**config.mk**
```make
export PLATFORM = asap7
export DESIGN_NAME = axil_read_sub_flat
export DESIGN_NICKNAME = d
export VERILOG_FILES = /design/src/rtl/axil_read_sub_if.sv /design/src/rtl/axil_read_sub.sv /design/src/flat_wrapper.sv
export SDC_FILE = /design/constraint.sdc
export NUM_CORES = 2
export LEC_CHECK = 0
export BUFFER_PORTS_ARGS = -buffer_cell BUFx2_ASAP7_75t_R
export CORE_MARGIN = 1.5
export CORE_UTILIZATION = 63
export CORNER = TC
export CTS_CLUSTER_DIAMETER = 15
export DETAILED_ROUTE_END_ITERATION = 16
export PLACE_DENSITY = 0.83
export SLEW_MARGIN = 20
export SYNTH_ARGS = -nofsm -noshare
export SYNTH_HDL_FRONTEND = slang
export SYNTH_SLANG_ARGS = --single-unit
export TNS_END_PERCENT = 30
```
**constraint.sdc**
```tcl
# times in ps, capacitances in fF
create_clock -name ACLK -period 4110 [get_ports ACLK]
set_input_delay 822 -clock ACLK [delete_from_list [all_inputs] [get_ports ACLK]]
set_output_delay 822 -clock ACLK [all_outputs]
set_load 1 [all_outputs]
```
**src/rtl/axil_read_sub_if.sv**
```systemverilog
// axil_read_sub_if: AXI-Lite read channel (AR + R) bundle
interface axil_read_sub_if #(
    parameter int ADDR_W = 32,
    parameter int DATA_W = 64
);
    logic [ADDR_W-1:0] ARADDR;
    logic              ARVALID;
    logic              ARREADY;
    logic [DATA_W-1:0] RDATA;
    logic [1:0]        RRESP;
    logic              RVALID;
    logic              RREADY;
    modport master (output ARADDR, ARVALID, RREADY, input ARREADY, RDATA, RRESP, RVALID);
    modport slave  (input ARADDR, ARVALID, RREADY, output ARREADY, RDATA, RRESP, RVALID);
endinterface

```
**src/rtl/axil_read_sub.sv**
```systemverilog
// axil_read_sub: AXI-Lite read-only register subordinate with a local write port
module axil_read_sub #(
    parameter int ADDR_W   = 32,
    parameter int DATA_W   = 64,
    parameter int NUM_REGS = 16
) (
    input  logic                        ACLK,
    input  logic                        ARESET,
    axil_read_sub_if.slave              s_axil,
    input  logic                        wr_en,
    input  logic [$clog2(NUM_REGS)-1:0] wr_idx,
    input  logic [DATA_W-1:0]           wr_data,
    output logic [15:0]                 rd_count
);
    localparam int OFF_W = $clog2(DATA_W/8);
    localparam int IDX_W = $clog2(NUM_REGS);
    typedef enum logic {IDLE, RESP} state_t;
    state_t            r_state, w_next;
    logic              r_arready, r_rvalid;
    logic              w_ar_hs, w_r_hs, w_slverr, w_decerr;
    logic [DATA_W-1:0] r_rdata;
    logic [DATA_W-1:0] r_regs [NUM_REGS];
    logic [1:0]        r_rresp;
    logic [15:0]       r_count;
    logic [IDX_W-1:0]  w_idx;
    assign w_ar_hs  = r_arready && s_axil.ARVALID;
    assign w_r_hs   = r_rvalid && s_axil.RREADY;
    assign w_slverr = |s_axil.ARADDR[OFF_W-1:0];
    assign w_decerr = |(s_axil.ARADDR >> (OFF_W + IDX_W));
    assign w_idx    = s_axil.ARADDR[OFF_W +: IDX_W];
    always_comb begin
        w_next = (r_state == IDLE) ? (w_ar_hs ? RESP : IDLE) : (w_r_hs ? IDLE : RESP);
    end
    // Handshake flags come from the next state so ARREADY/RVALID stay registered
    always_ff @(posedge ACLK or posedge ARESET) begin
        if (ARESET) begin
            r_state   <= IDLE;
            r_arready <= 1'b0;
            r_rvalid  <= 1'b0;
            r_rdata   <= '0;
            r_rresp   <= 2'b00;
            r_count   <= '0;
        end else begin
            r_state   <= w_next;
            r_arready <= (w_next == IDLE);
            r_rvalid  <= (w_next == RESP);
            if (w_ar_hs) begin
                r_rdata <= (w_slverr || w_decerr) ? '0 : r_regs[w_idx];
                r_rresp <= w_slverr ? 2'b10 : w_decerr ? 2'b11 : 2'b00;
            end
            if (w_r_hs)
                r_count <= r_count + 16'd1;
        end
    end
    always_ff @(posedge ACLK or posedge ARESET) begin
        if (ARESET) begin
            for (int i = 0; i < NUM_REGS; i++)
                r_regs[i] <= '0;
        end else if (wr_en) begin
            r_regs[wr_idx] <= wr_data;
        end
    end
    assign s_axil.ARREADY = r_arready;
    assign s_axil.RVALID  = r_rvalid;
    assign s_axil.RDATA   = r_rdata;
    assign s_axil.RRESP   = r_rresp;
    assign rd_count       = r_count;
endmodule

```
**src/flat_wrapper.sv**
```systemverilog
// flat-port wrapper written by rule: the top's interface ports become plain ports
module axil_read_sub_flat 
#(
    parameter int ADDR_W   = 32,
    parameter int DATA_W   = 64,
    parameter int NUM_REGS = 16
)
  (ACLK, ARESET, wr_en, wr_idx, wr_data, rd_count, s_axil_ARADDR, s_axil_ARVALID, s_axil_RREADY, s_axil_ARREADY, s_axil_RDATA, s_axil_RRESP, s_axil_RVALID);
  axil_read_sub_if #(.ADDR_W(ADDR_W), .DATA_W(DATA_W)) s_axil_i ();
  input  logic ACLK;
  input  logic ARESET;
  input  logic wr_en;
  input  logic [$clog2(NUM_REGS)-1:0] wr_idx;
  input  logic [DATA_W-1:0] wr_data;
  output logic [15:0] rd_count;
  input wire logic [$bits(s_axil_i.ARADDR)-1:0] s_axil_ARADDR;
  input wire logic [$bits(s_axil_i.ARVALID)-1:0] s_axil_ARVALID;
  input wire logic [$bits(s_axil_i.RREADY)-1:0] s_axil_RREADY;
  output wire logic [$bits(s_axil_i.ARREADY)-1:0] s_axil_ARREADY;
  output wire logic [$bits(s_axil_i.RDATA)-1:0] s_axil_RDATA;
  output wire logic [$bits(s_axil_i.RRESP)-1:0] s_axil_RRESP;
  output wire logic [$bits(s_axil_i.RVALID)-1:0] s_axil_RVALID;
  assign s_axil_i.ARADDR = s_axil_ARADDR;
  assign s_axil_i.ARVALID = s_axil_ARVALID;
  assign s_axil_i.RREADY = s_axil_RREADY;
  assign s_axil_ARREADY = s_axil_i.ARREADY;
  assign s_axil_RDATA = s_axil_i.RDATA;
  assign s_axil_RRESP = s_axil_i.RRESP;
  assign s_axil_RVALID = s_axil_i.RVALID;
  axil_read_sub #(.ADDR_W(ADDR_W), .DATA_W(DATA_W), .NUM_REGS(NUM_REGS)) u_core (.ACLK(ACLK), .ARESET(ARESET), .s_axil(s_axil_i), .wr_en(wr_en), .wr_idx(wr_idx), .wr_data(wr_data), .rd_count(rd_count));
endmodule
```
==> results.sh <==
export IMPL_status="finished with violations"
export IMPL_violations="max-slew violations"
export IMPL_crit_path_max_fanout=113
export IMPL_cts_sinks=1108
export IMPL_hold_path_class="reg -> reg"
export IMPL_max_freq_ghz=0.7159
export IMPL_wl_mm=19.32
export IMPL_slew_viol_final=36
export IMPL_ctsHoldBuffers=0
export IMPL_syn_cell_area_sq_um=822.2
export IMPL_finalCritPeriodShare_pct=33.99
export IMPL_nNetsFinal=6675
export IMPL_synthCells=5645
export IMPL_grt_pass1_wl_mm=29.14
export IMPL_postSynthAreaPerCell_sq_um=0.1457
export IMPL_endpoint_kind="register"
export IMPL_initial_core_util_pct=63.47
export IMPL_fin_worst_skew_ps=15.77
export IMPL_gp_congestion=0.5571
export IMPL_hpwl_mm=10.17
export IMPL_rows=133
export IMPL_area_growth_pct=8.654
export IMPL_whs_path_depth=1
export IMPL_power_density_mw_per_mm2=996.5
export IMPL_die_x_microns=39.13
export IMPL_vias=57700
export IMPL_crit_arrival_ps=1495
export IMPL_fin_hold_ws_ps=58.69
export IMPL_ys_seq_area_share_pct=51.09
export IMPL_drcViolationCount=0
export IMPL_cts_setup_buffers=0
export IMPL_firstDrtPassIters=6
export IMPL_peakVddDrop_mv=0.5307
export IMPL_internal_power_mw=0.6286
export IMPL_die_y_microns=39.13
export IMPL_root_buffer="BUFx8"
export IMPL_cap_violations=0
export IMPL_ys_warnings_count=1
export IMPL_power_share_switching_pct=29.33
export IMPL_setup_viol_count_final=0
export IMPL_io_buffers=188
export IMPL_ys_ff_latch=1108
export IMPL_final_cell_mix="NAND2x1, DFFASRHQNx1, TIEHIx1"
export IMPL_fin_setup_tns_ps=0
export IMPL_rsz0062_at_grt="no"
export IMPL_period_needed_ps=1397
export IMPL_p_comb_share_pct=25.8
export IMPL_fillers=6502
export IMPL_drive_gt1_share_pct=28.33
export IMPL_ctsLongestPathBuffers=3
export IMPL_cts_tree="done"
export IMPL_seqPwrFrac_pct=47.9
export IMPL_worst_r2r_cell_count=6
export IMPL_cts_clk_slew_worst_paths_ps=19
export IMPL_drtAntennaViolNets=0
export IMPL_cts_max_level=2
export IMPL_vias_per_cell=8.304
export IMPL_grt_pass1_vias=51150
export IMPL_drt_initial_drc_count=2031
export IMPL_setup_worst_path_start_class="primary input"
export IMPL_grt_max_degree=178
export IMPL_fp_coreArea_sq_mm=0.001295
export IMPL_diodes=0
export IMPL_synth_distinct_cells=24
export IMPL_grtUsageTotal_pct=14.86
export IMPL_clockPowerShare_pct=26.3
export IMPL_cts_resized=0
export IMPL_critPathKind="in -> reg"
export IMPL_detail_route_wl_per_cell_microns=2.781
export IMPL_hold_viol=0
export IMPL_leakage_nw=587.8
export IMPL_pin_count=189
export IMPL_overflow=0
export IMPL_dp_cells=6836
export IMPL_worst_ep_required_time_ps=4208
export IMPL_final_common_cell="NAND2x1"
export IMPL_cts_inserted_buffers=59
export IMPL_die_area_sq_mm=0.001531
export IMPL_p_switching_mw=0.2611
export IMPL_finalNonFillerCells=6949
export IMPL_worstMarginPinSlew_ps=362.0
export IMPL_clk_latency_ps=117
export IMPL_slew_headroom_pct=-13.13
metal layers:
layer / routed length [microns] / global-route usage [%] / vias up / share of wire [%]
M6: 6 / 0 / 0 / 0.031
M3: 9576 / 30.96 / 5522 / 50
M7: 0 / 0 / - / 0
M2: 5710 / 36.04 / 32250 / 30
M4: 3534 / 3.748 / 401 / 18
M5: 494 / 2.315 / 8 / 2.6
M1: - / - / 19520 / -
worst max-delay path, cell delays in order:
cell and delay (ps):
BUFx8 37, BUFx10 54, BUFx24 42, BUFx24 50
BUFx6f 74, BUFx3 90, OA211x2 76, OR3x1 32
AO21x1 21, AO32x1 29
power by group through the flow:
stage | registers [mW] | clock network, mW | logic, mW
after floorplan | 0.449 | 0 | 0.205
after global placement | 0.432 | 0 | 0.222
after detailed placement | 0.433 | 0 | 0.226
after CTS | 0.427 | 0.233 | 0.227
after global routing | 0.430 | 0.242 | 0.240
final | 0.427 | 0.234 | 0.230
cells by family (layout without fill, tap and decap cells):
| kind of cell | Yosys count | after routing | synth area share (%) |
|---|---|---|---|
| AO/OA/AOI/OAI | 1801 | 1801 | 23.02 |
| AND/OR/NAND/NOR | 1718 | 1718 | 18.43 |
| flip-flops | 1108 | 1108 | 51.09 |
| buffers and inverters | 1003 | 867 | 7.185 |
| XOR/XNOR | 14 | 14 | 0.2766 |
| other | 1 | 1108 | 0.005320 |
metrics by stage:
| stage | setup slack, ps | power, mW | instance area [sq um] | utilization (%) |
|---|---|---|---|---|
| 2_1_floorplan | 172.5 | 0.6542 | 870.6 | - |
| 3_3_place_gp | 2685 | 0.6544 | 865.1 | 66.78 |
| 3_5_place_dp | 2665 | 0.6585 | 866.0 | 66.85 |
| 4_1_cts | 2775 | 0.8868 | 891.0 | 68.78 |
| 5_1_grt | 2735 | 0.9118 | 893.3 | 68.97 |
| 6_report | 2713 | 0.8902 | 893.3 | 68.97 |
flip-flops by register name (all words and copies together) (netlist names):
signal                 count
u_core.s_axil.ARREADY      1
u_core.rd_count           16
u_core.r_regs           1024
u_core.s_axil.RRESP        2
u_core.r_state             1
u_core.s_axil.RDATA       64
synth_stat cells:
master | number | area [sq um]
AO22x1 | 1 | 0.1312
OAI21x1 | 2 | 0.2333
XNOR2x2 | 12 | 1.925
OA211x2 | 384 | 44.79
NOR2x1 | 11 | 0.9623
OR2x2 | 4 | 0.3499
BUFx2 | 502 | 36.60
AO21x1 | 260 | 22.74
AO33x2 | 57 | 8.311
AO32x1 | 71 | 8.281
OR3x1 | 138 | 12.07
OR5x1 | 6 | 0.6998
XNOR2x1 | 2 | 0.3499
AOI21x1 | 2 | 0.2333
OA21x2 | 1024 | 104.5
NAND2x1 | 1473 | 128.9
OR4x1 | 73 | 7.450
AND4x1 | 1 | 0.1021
DFFASRHQNx1 | 1108 | 420.0
INVx1 | 488 | 21.35
BUFx3 | 13 | 1.137
AND2x2 | 9 | 0.7873
AND3x1 | 3 | 0.2624
TIEHIx1 | 1 | 0.04374
cell type report:
| class | count | area [sq um] | share of cell area [%] |
|---|---|---|---|
| Clock buffer | 88 | 23.27 | 2.605 |
| Clock inverter | 19 | 1.720 | 0.1926 |
| Inverter | 488 | 21.53 | 2.411 |
| Multi-Input combinational cell | 3533 | 343.1 | 38.40 |
| Sequential cell | 1108 | 420.0 | 47.02 |
| Tap cell | 333 | 9.710 | 1.087 |
| Tie cell | 1108 | 48.46 | 5.425 |
| Timing Repair Buffer | 272 | 25.57 | 2.863 |
final timing paths:
kind,from,to,slack [ps]
max in group asynchronous,ARESET,u_core.r_regs[389],2837
hold reg to reg,u_core.s_axil.RRESP[1],u_core.s_axil.RRESP[1],59
min in group asynchronous,ARESET,u_core.r_regs[687],746
hold / removal,u_core.s_axil.RRESP[1],u_core.s_axil.RRESP[1],59
setup / recovery,s_axil_ARADDR[3],u_core.s_axil.RDATA[4],2713
setup reg to reg,u_core.s_axil.ARREADY,u_core.s_axil.RDATA[32],3601
No activity file was read; power rests on OpenSTA's default activity.
